## src/rtl/ps2_transmit.sv

```systemverilog
// ps2_transmit -- serialises two 10-button controller vectors onto a 5-bit bus.
// Each frame holds {controller, button code} for HOLD_CYCLES, then code 0 for
// GAP_CYCLES, then the other controller is examined (round-robin controllers).
// Optional build macro PS2_TX_ROUNDROBIN_EN: each controller remembers the last
// button it sent and the next search starts just after it, so simultaneously
// held buttons take turns. Without the macro the lowest set bit always wins.
module ps2_transmit #(
   parameter int HOLD_CYCLES = 600000,
   parameter int GAP_CYCLES  = 1000
) (
   input  logic       clock,
   input  logic       reset_n,
   input  logic [9:0] c1,
   input  logic [9:0] c2,
   output logic [4:0] GPIO_0,
   output logic       busy,
   output logic       frame_done
);

   typedef enum logic [1:0] {
      IDLE = 2'd0,
      SEND = 2'd1,
      GAP  = 2'd2
   } state_t;

   localparam logic [20:0] HOLD_LAST = 21'(HOLD_CYCLES - 1);
   localparam logic [20:0] GAP_LAST  = 21'(GAP_CYCLES - 1);

   state_t      state_q, state_d;
   logic        slot_q, slot_d;
   logic [20:0] cnt_q, cnt_d;
   logic [4:0]  gpio_q, gpio_d;
   logic        busy_q, busy_d;
   logic        done_q, done_d;
   logic [9:0]  sel_vec_s;
   logic [3:0]  pick_idx_s;

`ifdef PS2_TX_ROUNDROBIN_EN
   logic [3:0]  last0_q, last0_d;
   logic [3:0]  last1_q, last1_d;
   logic [3:0]  last_sel_s;

   // Search starts after the previously sent index and wraps 9 -> 0.
   function automatic logic [3:0] pick_rr(input logic [9:0] vec, input logic [3:0] last);
      logic [3:0] idx;
      logic [3:0] cand;
      logic       found;
      idx   = 4'd0;
      found = 1'b0;
      cand  = (last >= 4'd9) ? 4'd0 : last + 4'd1;
      for (int k = 0; k < 10; k++) begin
         if (!found && vec[cand]) begin
            idx   = cand;
            found = 1'b1;
         end
         cand = (cand == 4'd9) ? 4'd0 : cand + 4'd1;
      end
      return idx;
   endfunction
`else
   // Fixed priority: lowest set bit index wins.
   function automatic logic [3:0] pick_lowest(input logic [9:0] vec);
      logic [3:0] idx;
      idx = 4'd0;
      for (int i = 9; i >= 0; i--) begin
         if (vec[i]) begin
            idx = 4'(i);
         end
      end
      return idx;
   endfunction
`endif

   assign sel_vec_s = slot_q ? c2 : c1;

`ifdef PS2_TX_ROUNDROBIN_EN
   assign last_sel_s = slot_q ? last1_q : last0_q;
   assign pick_idx_s = pick_rr(sel_vec_s, last_sel_s);
`else
   assign pick_idx_s = pick_lowest(sel_vec_s);
`endif

   // Next-state, counter and bus value for the IDLE/SEND/GAP sequencer.
   always_comb begin
      state_d = state_q;
      slot_d  = slot_q;
      cnt_d   = cnt_q;
      gpio_d  = gpio_q;
`ifdef PS2_TX_ROUNDROBIN_EN
      last0_d = last0_q;
      last1_d = last1_q;
`endif
      case (state_q)
         IDLE: begin
            if (sel_vec_s == 10'd0) begin
               gpio_d = {slot_q, 4'd0};
               slot_d = ~slot_q;
            end else begin
               gpio_d  = {slot_q, pick_idx_s + 4'd1};
               state_d = SEND;
               cnt_d   = 21'd0;
`ifdef PS2_TX_ROUNDROBIN_EN
               if (slot_q) begin
                  last1_d = pick_idx_s;
               end else begin
                  last0_d = pick_idx_s;
               end
`endif
            end
         end
         SEND: begin
            if (cnt_q == HOLD_LAST) begin
               state_d = GAP;
               cnt_d   = 21'd0;
               gpio_d  = {slot_q, 4'd0};
            end else begin
               cnt_d = cnt_q + 21'd1;
            end
         end
         GAP: begin
            if (cnt_q == GAP_LAST) begin
               state_d = IDLE;
               slot_d  = ~slot_q;
               cnt_d   = 21'd0;
            end else begin
               cnt_d = cnt_q + 21'd1;
            end
         end
         default: begin
            state_d = IDLE;
            slot_d  = 1'b0;
            cnt_d   = 21'd0;
            gpio_d  = 5'd0;
         end
      endcase
      // Status flags are registered from the next state so they line up with GPIO_0.
      busy_d = (state_d != IDLE);
      done_d = (state_d == GAP) && (cnt_d == GAP_LAST);
   end

   // State, counter and registered outputs; reset aborts any frame in flight.
   always_ff @(posedge clock or negedge reset_n) begin
      if (!reset_n) begin
         state_q <= IDLE;
         slot_q  <= 1'b0;
         cnt_q   <= 21'd0;
         gpio_q  <= 5'd0;
         busy_q  <= 1'b0;
         done_q  <= 1'b0;
      end else begin
         state_q <= state_d;
         slot_q  <= slot_d;
         cnt_q   <= cnt_d;
         gpio_q  <= gpio_d;
         busy_q  <= busy_d;
         done_q  <= done_d;
      end
   end

`ifdef PS2_TX_ROUNDROBIN_EN
   // Last-sent button index per controller; 9 makes the first search start at bit 0.
   always_ff @(posedge clock or negedge reset_n) begin
      if (!reset_n) begin
         last0_q <= 4'd9;
         last1_q <= 4'd9;
      end else begin
         last0_q <= last0_d;
         last1_q <= last1_d;
      end
   end
`endif

   assign GPIO_0     = gpio_q;
   assign busy       = busy_q;
   assign frame_done = done_q;

endmodule
```

## config.mk

```make
export PLATFORM = asap7
export DESIGN_NAME = ps2_transmit
export DESIGN_NICKNAME = d
export VERILOG_FILES = /design/src/rtl/ps2_transmit.sv
export SDC_FILE = /design/constraint.sdc
export NUM_CORES = 1
export LEC_CHECK = 0
export ABC_AREA = 1
export BUFFER_PORTS_ARGS = -buffer_cell BUFx2_ASAP7_75t_R
export CAP_MARGIN = 20
export CORE_MARGIN = 1
export CORE_UTILIZATION = 55
export CORNER = TC
export DETAILED_ROUTE_END_ITERATION = 12
export GPL_TIMING_DRIVEN = 0
export PLACE_DENSITY_LB_ADDON = 0.25
export SETUP_SLACK_MARGIN = 30.0
export SLEW_MARGIN = 20
export SYNTH_ARGS = -nofsm -noshare
export SYNTH_HDL_FRONTEND = slang
export SYNTH_SLANG_ARGS = --single-unit
```

## constraint.sdc

```tcl
# times in ps, capacitances in fF
create_clock -name clock -period 570 [get_ports clock]
set_input_delay 0 -clock clock [delete_from_list [all_inputs] [get_ports clock]]
set_output_delay 0 -clock clock [all_outputs]
set_load 1 [all_outputs]
```

Word-level counts from Yosys, hierarchy flattened
Cells that the tools add are included.
Widths: inputs -> output; s select.
{"block": "classes", "n_addsub": 2, "n_eq_ne": 9, "muxes": 25, "bitwise": 3, "n_reduce_logical": 6}
{"cell": "$mux 21", "n": 3}
{"cell": "$pmux 21 s3", "n": 1}
{"cell": "$mux 4", "n": 11}
{"cell": "$eq 21x10->1 const B", "n": 2}
{"cell": "$add 21x1->21 const B", "n": 1}
{"cell": "$eq 21x20->1 const B", "n": 1}
{"cell": "$pmux 5 s3", "n": 1}
{"cell": "$logic_not 10->1", "n": 1}
{"cell": "$mux 10", "n": 1}
{"cell": "$mux 2", "n": 3}
{"cell": "$ne 2x2->1 const B", "n": 3}
{"cell": "$pmux 2 s3", "n": 1}
{"cell": "$mux 5", "n": 1}
{"cell": "$add 4x1->4 const B", "n": 1}
{"cell": "$eq 2x2->1 const B", "n": 2}
{"cell": "$not 1->1", "n": 3}
{"cell": "$pmux 1 s3", "n": 1}
{"cell": "$reduce_and 3->1", "n": 1}
{"cell": "$eq 2x1->1 const B", "n": 1}
{"cell": "$logic_not 2->1", "n": 1}
{"cell": "$mux 1", "n": 2}
{"cell": "$reduce_and 2->1", "n": 1}
{"cell": "$reduce_bool 2->1", "n": 1}
{"cell": "$logic_and 1x1->1", "n": 1}
{"block": "word_totals", "ff_bits": 31, "inputBits": 22, "output_inout_bits": 7, "elab_cells": 51}

Longest topological paths before layout
Gate-level depths: netlist of run 1.
{"block": "depth", "depth_word": 14, "ltp_mapped": 15, "mapped_depth_nobuf": 13}

Worst setup path after synthesis of run 1
Ideal clock, no wire load.
{"block": "synth_path", "path_kind": "reg2reg", "from": "register cnt_q[11]", "to": "register done_q, in the netlist frame_done", "setup_ps": 20.1, "t_arrival_ps": 322.5, "required_time_ps": 549.9, "path_slack_ps": 227.5, "path_stages_with_launch": 13, "n_path_buf": 0, "period_less_slack_ps": 342.5, "path_cell_list": "DFFASRHQNx1 -> INVx1 -> NOR3x1 -> INVx1 -> NOR3x1 -> AOI21x1 -> NOR2x2 -> NAND2x1 -> OA21x2 -> NAND2x1 -> NOR2x1 -> NAND3x1 -> NOR2x2"}
{"block": "synth_via", "elab_chain_len": 5, "elab_cells_between_ends": 13, "cone_classes": "1 x add/sub; 4 x eq/ne; 7 x mux; 1 x reduce/logical"}
{"item": "start: declaration", "line": "31", "rtl": "logic [20:0] cnt_q, cnt_d;"}
{"item": "start signal: assignment", "line": "153", "rtl": "cnt_q <= cnt_d;"}
{"item": "$eq 21x10->1 / $eq 21x20->1 (equally long branches)", "line": "121, 112"}
{"item": "$mux 21, on equally long branches", "line": "121, 112"}
{"item": "$pmux 21 s3 (*)", "line": "93", "rtl": "case (state_q)"}
{"item": "net cnt_d[0]", "line": "31"}
{"item": "$eq 21x10->1 (*)", "line": "138", "rtl": "done_d = (state_d == GAP) && (cnt_d == GAP_LAST);"}
{"item": "$logic_and 1x1->1 (*)", "line": "138"}
{"item": "net done_d", "line": "34", "rtl": "logic done_q, done_d;"}
{"item": "end signal: assignment", "line": "156", "rtl": "done_q <= done_d;"}
{"item": "end: declaration", "line": "34"}
Mark *: on every way through the listed nets, which the timed path passes. The rest lies on a longest branch.
A chain may end at the register's enable or synchronous reset.

Worst setup path in the final report of run 1
Same ends and word-level chain as after synthesis.

==> flow_metrics.tcl, run 1 <==
set metrics [dict create \
    outcome "complete, but fails checks" \
    violations "hold timing" \
    synth_fa_ha_area_frac 0 \
    detailed_place_hpwl_um 586 \
    yosysTopAreaCellShare 0.282 \
    skew_ps 5.54 \
    placementRows 31 \
    reg2reg_slack_ps 185 \
    synth_cells 334 \
    setup-tns-final_ps 0 \
    netlist_top_cells_area "DFFASRHQNx1, NOR2x1, NAND2x1" \
    crit_path_start_kind "register" \
    grt_max_degree 32 \
    fin_crit_sh 0.675 \
    clk_pin_slew_ps 32 \
    p_leak_nw 41.1 \
    synth_xor_area_frac 0.0577 \
    grt_usage 0.0832 \
    hold_ws_ps -4.00 \
    slew_headroom 0.570 \
    max_freq_mhz 2600 \
    crit_fanout 7 \
    cts_tree "done" \
    synth-async-reset-ratio 1.00 \
    timing.final.crit_period_ps 385 \
    critical_path_class "reg -> reg" \
    ant_nets 0 \
    dr.first_iter.drc_count 44 \
    ir_drop_mv 0.863 \
    final_max_slew_viol_count 0 \
    power_mw 0.107 \
    synth_top_area_cell "DFFASRHQNx1" \
    cts_made_buffers 5 \
    yosysSeqAreaShare 0.282 \
    cpMaxStageDelayCell "DFFASRHQNx1" \
    end_kind "register" \
    die_area_sq_um 115 \
    overflow 0 \
    avgSynthCellArea_sq_um 0.125 \
    cap_violations 0 \
    die_w_um 10.7 \
    yosys.area_share.simple 0.379 \
    area_growth_pct 15.2 \
    synth_compound_area_frac 0.179 \
    port_buffers 28 \
    synth-seq-cells 31 \
    clock_path_buffers 2 \
    num_antenna_cells 0 \
    crit_buf_inv 2 \
    via_per_inst 5.99 \
    tightestPinTransition_ps 138 \
    synth.most_common_cell "INVx1" \
    setup_viol 0 \
    initial_utilization 0.577 \
    nets 426 \
    hold_viol_final 10 \
    required_ps 605 \
    ys_warn_count 1 \
    path_delay_family "simple AND/OR/NAND/NOR gates" \
    htree_levels 2 \
    post_cts_hold_buffer_count 5 \
    place.gp.congestion 0.544 \
    postCtsSetupBuffers 0 \
    drive_gt1_frac 0.264 \
    ys_types 30 \
    ys.flop_type "DFFASRHQNx1" \
    rsz0062_at_grt "no" \
    cts-resized-gates 0 \
    syn_area_sq_um 41.7 \
    die_h_um 10.7 \
    route.detailed.drc 0 \
    drt-pass1-iter-count 3 \
    ioPinCount 29 \
    grt_pass1_vias 2745 \
    core_sq_um 72.3 \
    powerDensity_mw_per_mm2 2230 \
    clock_latency_ps 52 \
    grt_pass1_wl_um 1210 \
    routed_wl_um 707 \
    synth_common_cells "INVx1, NOR2x1, NAND2x1, DFFASRHQNx1, OAI21x1" \
    cp_cell_sequence "INVx1 > NOR3x1 > INVx1 > NOR3x1 > AOI21x1 > NOR2x2 > NAND2x1 > OA21x2 > NAND2x1 > NOR2x1 > NAND3x1 > NOR2x2" \
    crit_path_max_incr_delay_ps 90 \
    synth_comb_area_leader "simple AND/OR/NAND/NOR gates" \
    critPathArrivalTime_ps 420 \
    wl_per_cell_um 1.51 \
    hold_path_class "in -> async" \
    clock_sinks 31 \
    root_buffer "BUFx2" \
    vias 2798 \
]
## routing by layer
metal / part of all wire / track usage / vias up / wire length [um]
M1: - / - / 1127 / -
M2: 0.41 / 0.198 / 1526 / 287
M3: 0.48 / 0.164 / 118 / 341
M4: 0.072 / 0.0227 / 27 / 51
M5: 0.037 / 0.0210 / 0 / 26
M6: 0 / 0 / 0 / 0
M7: 0 / 0 / - / 0
## cell families after synthesis
logic type,count (synthesis)
compound gates,66
xor+xnor,15
buf+inv,74
flops,31
other cells,1
simple gates,147
## placed cells by master (no fill, tap or decap), drive strengths merged
| cell | netlist | final |
|---|---|---|
| AND2 | 10 | 10 |
| AND3 | 4 | 4 |
| AO21 | 12 | 12 |
| AO32 | 1 | 1 |
| AOI21 | 20 | 20 |
| AOI22 | 2 | 2 |
| BUF | 6 | 46 |
| DFFASRHQN | 31 | 31 |
| INV | 68 | 69 |
| NAND2 | 52 | 52 |
| NAND3 | 8 | 8 |
| NOR2 | 64 | 64 |
| NOR3 | 6 | 6 |
| OA21 | 3 | 3 |
| OAI21 | 25 | 25 |
| OAI22 | 3 | 3 |
| OR3 | 2 | 2 |
| OR4 | 1 | 1 |
| TIEHI | 1 | 31 |
| XNOR2 | 1 | 1 |
| XOR2 | 14 | 14 |
## power by group
group / total (mW) / switching, mW / leakage, nW / internal (mW)
Clock: 0.0459 / 0.0231 / 0.964 / 0.0228
Combinational: 0.0148 / 0.00921 / 34.5 / 0.00560
Sequential: 0.0465 / 0 / 5.61 / 0.0464
Total: 0.107 / 0.0323 / 41.1 / 0.0748
## state kept, by name, summed over array words and instances (netlist names)
| signal | cells |
|---|---|
| slot_q | 1 |
| busy | 1 |
| cnt_q | 21 |
| frame_done | 1 |
| GPIO_0 | 5 |
| state_q | 2 |
## layout make-up
class / count / area, sq um
clock inverters: 1 / 0.0729
inverters: 68 / 3.11
repair buffers: 33 / 2.41
tie cells: 31 / 1.36
clock buffers: 7 / 0.744
plain buffers: 6 / 1.15
multi-input cells: 228 / 25.7
flip-flops and latches: 31 / 11.8
well taps: 62 / 1.81
fillers: 416 / 24.3
## worst min-delay path: stages
cell and delay, ps:
BUFx2 13, BUFx2 16, BUFx2 61
## stage by stage
step	instances	worst slack, ps	hold slack [ps]	cell area (sq um)	utilization
global placement	454	195	27.6	46.9	0.648
global route	467	170	1.39	48.1	0.665
CTS	467	186	0.294	48.1	0.665
finish	467	185	-4.00	48.1	0.665
detailed placement	454	193	27.7	46.9	0.648
floorplan	364	227	-21.2	43.0	-
## worst paths after layout
kind,start,end,depth (start not counted)
min,reset_n,cnt_q[13],3
min in group clock,c2[2],GPIO_0[1],5
max in group asynchronous,reset_n,GPIO_0[0],3
min reg2reg,GPIO_0[4],GPIO_0[4],1
max,cnt_q[11],frame_done,12
max reg2reg,cnt_q[11],frame_done,12
Power figures use the tool's default switching activity.
==> inputs of run 2 (changes only) <==
--- a/config.mk
+++ b/config.mk
@@ -5,7 +5,7 @@
 export SDC_FILE = /design/constraint.sdc
 export NUM_CORES = 1
 export LEC_CHECK = 0
-export ABC_AREA = 1
+export ABC_AREA = 0
 export BUFFER_PORTS_ARGS = -buffer_cell BUFx2_ASAP7_75t_R
 export CAP_MARGIN = 20
 export CORE_MARGIN = 1
==> constraint.sdc (replaced) <==
# times in ps, capacitances in fF
create_clock -name clock -period 360 [get_ports clock]
set_input_delay 0 -clock clock [delete_from_list [all_inputs] [get_ports clock]]
set_output_delay 0 -clock clock [all_outputs]
set_load 1 [all_outputs]
==> flow_metrics.tcl, run 2 <==
set metrics [dict create \
    outcome "complete, but fails checks" \
    violations "setup timing" \
    clock_path_buffers 2 \
    ys.flop_type "DFFASRHQNx1" \
    die_h_um 9.71 \
    crit_fanout 5 \
    p_leak_nw 47.6 \
    setup_slack_ps -70.8 \
    grt_pass1_vias 2571 \
    grt_pass1_wl_um 1170 \
    placementRows 28 \
    drive_gt1_frac 0.397 \
    finalNonFillerCells 424 \
    max_freq_mhz 2320 \
    tightestPinTransition_ps 137 \
    path_delay_family "simple AND/OR/NAND/NOR gates" \
    cts_tree "done" \
    ys_warn_count 1 \
    detailed_place_hpwl_um 494 \
    mostFrequentLayoutCells "BUFx2, INVx1, DFFASRHQNx1, TIEHIx1, BUFx3" \
    die_area_sq_um 94.3 \
    root_buffer "BUFx2" \
    vias 2861 \
    skew_ps 4.60 \
    synth-seq-cells 31 \
    slew_headroom 0.573 \
    ys_types 34 \
    p_switching_mw 0.0464 \
    route.detailed.drc 0 \
    netlist_top_cells_area "DFFASRHQNx1, AO21x1, INVx1" \
    layout_commonest_cell "BUFx2" \
    rsz0062_at_grt "yes" \
    dr.first_iter.drc_count 33 \
    ir_drop_mv 1.24 \
    cpMaxStageDelayCell "DFFASRHQNx1" \
    initial_utilization 0.564 \
    internal_power_mw 0.116 \
    synth.most_common_cell "INVx1" \
    p_sw_frac 0.286 \
    hold_ws_ps 9.32 \
    reg2reg_slack_ps -71 \
    place.gp.congestion 0.536 \
    num_antenna_cells 0 \
    port_buffers 28 \
    clockPowerShare 0.446 \
    synth_cells 258 \
    setup_viol 13 \
    critical_path_class "reg -> reg" \
    largest-register "cnt_q" \
    cp_cell_sequence "BUFx6f > OR5x2 > OR5x1 > OAI21x1 > BUFx3 > NAND2x2 > BUFx6f > NAND2x1 > AO21x1 > AND5x1 > AND4x2" \
    cap_violations 0 \
    drt-pass1-iter-count 4 \
    clock_sinks 31 \
    clock_latency_ps 51 \
    clk_pin_slew_ps 32 \
    avgSynthCellArea_sq_um 0.127 \
    hold_path_class "in -> async" \
    powerDensity_mw_per_mm2 3670 \
    pwr-share-comb 0.114 \
    synth-async-reset-ratio 1.00 \
    nets 389 \
    critPathArrivalTime_ps 465 \
    crit_top_cell "BUFx6f" \
    cts_made_buffers 5 \
    overflow 0 \
    ant_nets 0 \
    cp-startpoint "cnt_q[0]" \
    area_growth_pct 35.2 \
    crit_path_max_incr_delay_ps 67 \
    die_w_um 9.71 \
    required_ps 394 \
    grt_usage 0.0944 \
    rr_startpoint "cnt_q[0]" \
    timing.final.crit_period_ps 431 \
    via_per_inst 6.75 \
    syn_area_sq_um 32.7 \
    wl_per_cell_um 1.73 \
    yosysTopAreaCellShare 0.359 \
    final_max_slew_viol_count 0 \
    synth_top_area_cell "DFFASRHQNx1" \
    crit_path_start_kind "register" \
    largest_reg_flops 21 \
    ioPinCount 29 \
    htree_levels 2 \
    dpl.cell_count 372 \
    fin_crit_sh 1.20 \
    synth_common_cells "INVx1, DFFASRHQNx1, AO21x1, OR3x1, NOR2x1" \
    routed_wl_um 733 \
    p_seq_frac 0.440 \
    core_sq_um 58.0 \
    yosysSeqAreaShare 0.359 \
    end_kind "register" \
    crit_buf_inv 3 \
    grt_max_degree 32 \
    hold_viol_final 0 \
]
==> run 2: changes by cell type after synthesis, moves of 14 or more <==
cell     before  now
INVx1        63   40
NOR2x1       53   16
XOR2x2       14    0
OAI21x1      25   11
OR3x1         2   17
NAND2x1      39   15
==> run 2: cell type report <==
class	count	area, sq um
Tap cell	56	1.63
Clock inverter	1	0.0729
Fill cell	278	13.7
Clock buffer	7	0.744
Timing Repair Buffer	72	6.95
Tie cell	31	1.36
Multi-Input combinational cell	174	18.5
Sequential cell	31	11.8
Buffer	12	1.47
Inverter	40	1.78
==> run 2: power by group through the flow <==
stage	clock, mW	sequential, mW	combinational [mW]
after CTS	0.0725	0.0714	0.0183
after floorplan	0	0.0739	0.00940
after global placement	0	0.0739	0.0164
final	0.0724	0.0714	0.0185
after detailed placement	0	0.0739	0.0166
after global routing	0.0758	0.0713	0.0198
==> run 2: worst paths after layout <==
path	endpoint	cells after the start
max in group asynchronous	cnt_q[9]	4
worst min register to register	GPIO_0[0]	1
worst max-delay path	frame_done	11
worst min-delay path	GPIO_0[0]	4
min in group clock	GPIO_0[1]	4
worst max register to register	frame_done	11
==> run 2: cells by family (layout without fill, tap and decap cells) <==
logic type | count (synthesis) | count (layout) | synth area share
AO/OA/AOI/OAI | 82 | 82 | 0.283
buffers and inverters | 52 | 132 | 0.0838
flip-flops | 31 | 31 | 0.359
AND/OR/NAND/NOR | 89 | 89 | 0.258
other | 1 | 31 | 0.00134
XOR/XNOR | 3 | 3 | 0.0147
==> run 2: worst reg2reg max path, stage delays in order, from the launching register on <==
cell         delay (ps)
DFFASRHQNx1          67
BUFx6f               24
OR5x2                67
OR5x1                54
OAI21x1              25
BUFx3                26
NAND2x2              16
BUFx6f               26
NAND2x1              11
AO21x1               24
AND5x1               43
AND4x2               34
==> run 2: per-layer routing <==
| metal | global-route usage | wire [um] | vias to the layer above |
|---|---|---|---|
| M7 | 0 | 0 | - |
| M6 | 0 | 0 | 0 |
| M5 | 0.0339 | 35 | 0 |
| M4 | 0.0207 | 80 | 34 |
| M3 | 0.197 | 372 | 226 |
| M2 | 0.206 | 245 | 1508 |
| M1 | - | - | 1093 |
==> run 2: through the flow <==
stage / TNS [ps] / area, sq um / worst slack [ps] / total power [mW] / util
6_report: -257 / 44.3 / -70.8 / 0.162 / 0.763
5_1_grt: -299 / 44.3 / -73.5 / 0.167 / 0.763
3_3_place_gp: -132 / 38.0 / -86.1 / 0.0903 / 0.656
2_1_floorplan: -88.8 / 34.4 / -67.8 / 0.0833 / -
3_5_place_dp: -136 / 38.0 / -87.1 / 0.0905 / 0.656
4_1_cts: -138 / 42.6 / -57.6 / 0.162 / 0.735
==> run 2: repair_timing <==
action,CTS,global route
hold buffers,5,0
pin swaps,17,9
resized for setup,20,13
endpoints found under the setup margin,23,27
setup buffers,28,11
hold endpoints to repair,32,0
==> inputs of run 3 (changes only) <==
--- a/config.mk
+++ b/config.mk
@@ -5,15 +5,14 @@
 export SDC_FILE = /design/constraint.sdc
 export NUM_CORES = 1
 export LEC_CHECK = 0
-export ABC_AREA = 0
+export ABC_AREA = 1
 export BUFFER_PORTS_ARGS = -buffer_cell BUFx2_ASAP7_75t_R
-export CAP_MARGIN = 20
 export CORE_MARGIN = 1
 export CORE_UTILIZATION = 55
 export CORNER = TC
 export DETAILED_ROUTE_END_ITERATION = 12
 export GPL_TIMING_DRIVEN = 0
-export PLACE_DENSITY_LB_ADDON = 0.25
+export PLACE_DENSITY_LB_ADDON = 0.1
 export SETUP_SLACK_MARGIN = 30.0
 export SLEW_MARGIN = 20
 export SYNTH_ARGS = -nofsm -noshare
==> flow_metrics.tcl, run 3 (synthesis gave the netlist of run 1 again) <==
set metrics [dict create \
    rsz0062_at_grt "yes" \
    grt_usage 0.0840 \
    root_buffer "BUFx2" \
    die_w_um 10.7 \
    place_area_sq_um 46.9 \
    cpMaxStageDelayCell "DFFASRHQNx1" \
    drt-pass1-iter-count 3 \
    dr_wl_m3_um 337 \
    outcome "finished, final reports clean" \
    placementRows 31 \
    via_per_inst 5.91 \
    crit_path_start_kind "register" \
    routed_wl_um 715 \
    pre_cts_slack_ps -17.6 \
    timing.final.crit_period_ps 359 \
    layout_commonest_cell "INVx1" \
    clock_path_buffers 2 \
    hold_path_class "in -> reg" \
    finalNonFillerCells 476 \
    overflow 0 \
    grt_pass1_wl_um 1220 \
    hold_ws_ps 0.0897 \
    num_antenna_cells 0 \
    mostFrequentLayoutCells "INVx1, NOR2x1, BUFx2" \
    p_leak_nw 43.1 \
    die_area_sq_um 115 \
    ir_drop_mv 1.66 \
    port_buffers 28 \
    dpl.cell_count 454 \
    largest-register "cnt_q" \
    final_max_slew_viol_count 0 \
    initial_utilization 0.577 \
    setup_viol 0 \
    route.detailed.drc 0 \
    core_sq_um 72.3 \
    htree_levels 2 \
    ioPinCount 29 \
    cap_violations 0 \
    setup_slack_ps 0.878 \
    cts_tree "done" \
    clock_latency_ps 51 \
    area_growth_pct 17.5 \
    crit_top_cell "NAND2x1" \
    tightestPinTransition_ps 136 \
    die_h_um 10.7 \
    end_kind "register" \
    hold_viol_final 0 \
    skew_ps 4.51 \
    critical_path_class "reg -> reg" \
    critPathArrivalTime_ps 406 \
    power_mw 0.163 \
    vias 2811 \
    place.gp.congestion 0.548 \
    ant_nets 0 \
    grt_pass1_vias 2715 \
    grt_max_degree 32 \
    dr.first_iter.drc_count 39 \
    clk_pin_slew_ps 29 \
    wl_m2_um 306 \
    required_ps 407 \
    max_freq_mhz 2780 \
    fin_crit_sh 0.998 \
    cp_cell_sequence "BUFx3 > BUFx6f > NAND2x1 > NAND2x1 > NAND2x2 > NOR2x2 > NAND2x2 > NOR3x2 > BUFx12f > AOI21x1 > NOR2x1 > NAND2x1 > NOR2x1 > NAND3x1 > NOR2x2" \
    clock_sinks 31 \
    detailed_place_hpwl_um 572 \
    powerDensity_mw_per_mm2 3330 \
    nets 435 \
    wl_per_cell_um 1.50 \
    final_area_sq_um 49.0 \
    wl_m4_um 58 \
    crit_path_max_incr_delay_ps 69 \
    cts_made_buffers 5 \
    drive_gt1_frac 0.287 \
    crit_fanout 10 \
    slew_headroom 0.576 \
    largest_reg_flops 21 \
]
-- run 3: final timing paths --
path | startpoint | endpoint | slack [ps] | depth (start not counted)
hold reg to reg | GPIO_0[4] | GPIO_0[4] | 55 | 1
setup / recovery | slot_q | frame_done | 0.9 | 15
setup reg to reg | slot_q | frame_done | 0.9 | 15
max in group asynchronous | reset_n | state_q[0] | 327 | 3
min in group asynchronous | reset_n | cnt_q[13] | 0.4 | 3
hold / removal | c1[1] | GPIO_0[0] | 0.09 | 6
-- run 3: metal layers --
metal,GRT usage,share of wire
M2,0.204,0.43
M3,0.166,0.47
M4,0.0227,0.081
M5,0.0150,0.018
M6,0,0
M7,0,0
-- run 3: critical path: cells and delay by family, from the launching register on --
kind | cells | cell delay [ps]
AOI/OAI and AO/OA | 1 | 17
buffers and inverters | 3 | 75
and+or+nand+nor | 11 | 186
DFF | 1 | 69
-- run 3: report_power, final --
| group | total (mW) | leakage, nW | switching, mW | internal (mW) |
|---|---|---|---|---|
| clock network | 0.0663 | 0.784 | 0.0352 | 0.0311 |
| registers | 0.0736 | 5.61 | 0 | 0.0736 |
| logic | 0.0234 | 36.7 | 0.0145 | 0.00890 |
| total | 0.163 | 43.1 | 0.0497 | 0.114 |
-- run 3: per-stage QoR --
| stage | TNS (ps) | util |
|---|---|---|
| floorplan | 0 | - |
| global placement | -17.4 | 0.648 |
| detailed placement | -17.6 | 0.648 |
| CTS | -0.601 | 0.670 |
| global route | -15.3 | 0.678 |
| finish | 0 | 0.678 |
-- run 3: area by class of cell --
type                       count  area [sq um]
buffer                         6          1.12
sequential                    31          11.8
timing repair buffer          42          3.25
tap                           62          1.81
tie                           31          1.36
fill                         437          23.3
multi-input combinational    228          25.9
clock buffer                   8         0.714
inverter                      68          3.11
-- run 3: timing repair --
| item | in CTS | in global routing |
|---|---|---|
| pin swaps | 3 | 2 |
| endpoints found under the setup margin | 10 | 5 |
| resized for setup | 0 | 4 |
| setup buffers | 6 | 3 |
| hold buffers | 4 | 1 |
| hold endpoints to repair | 33 | 1 |
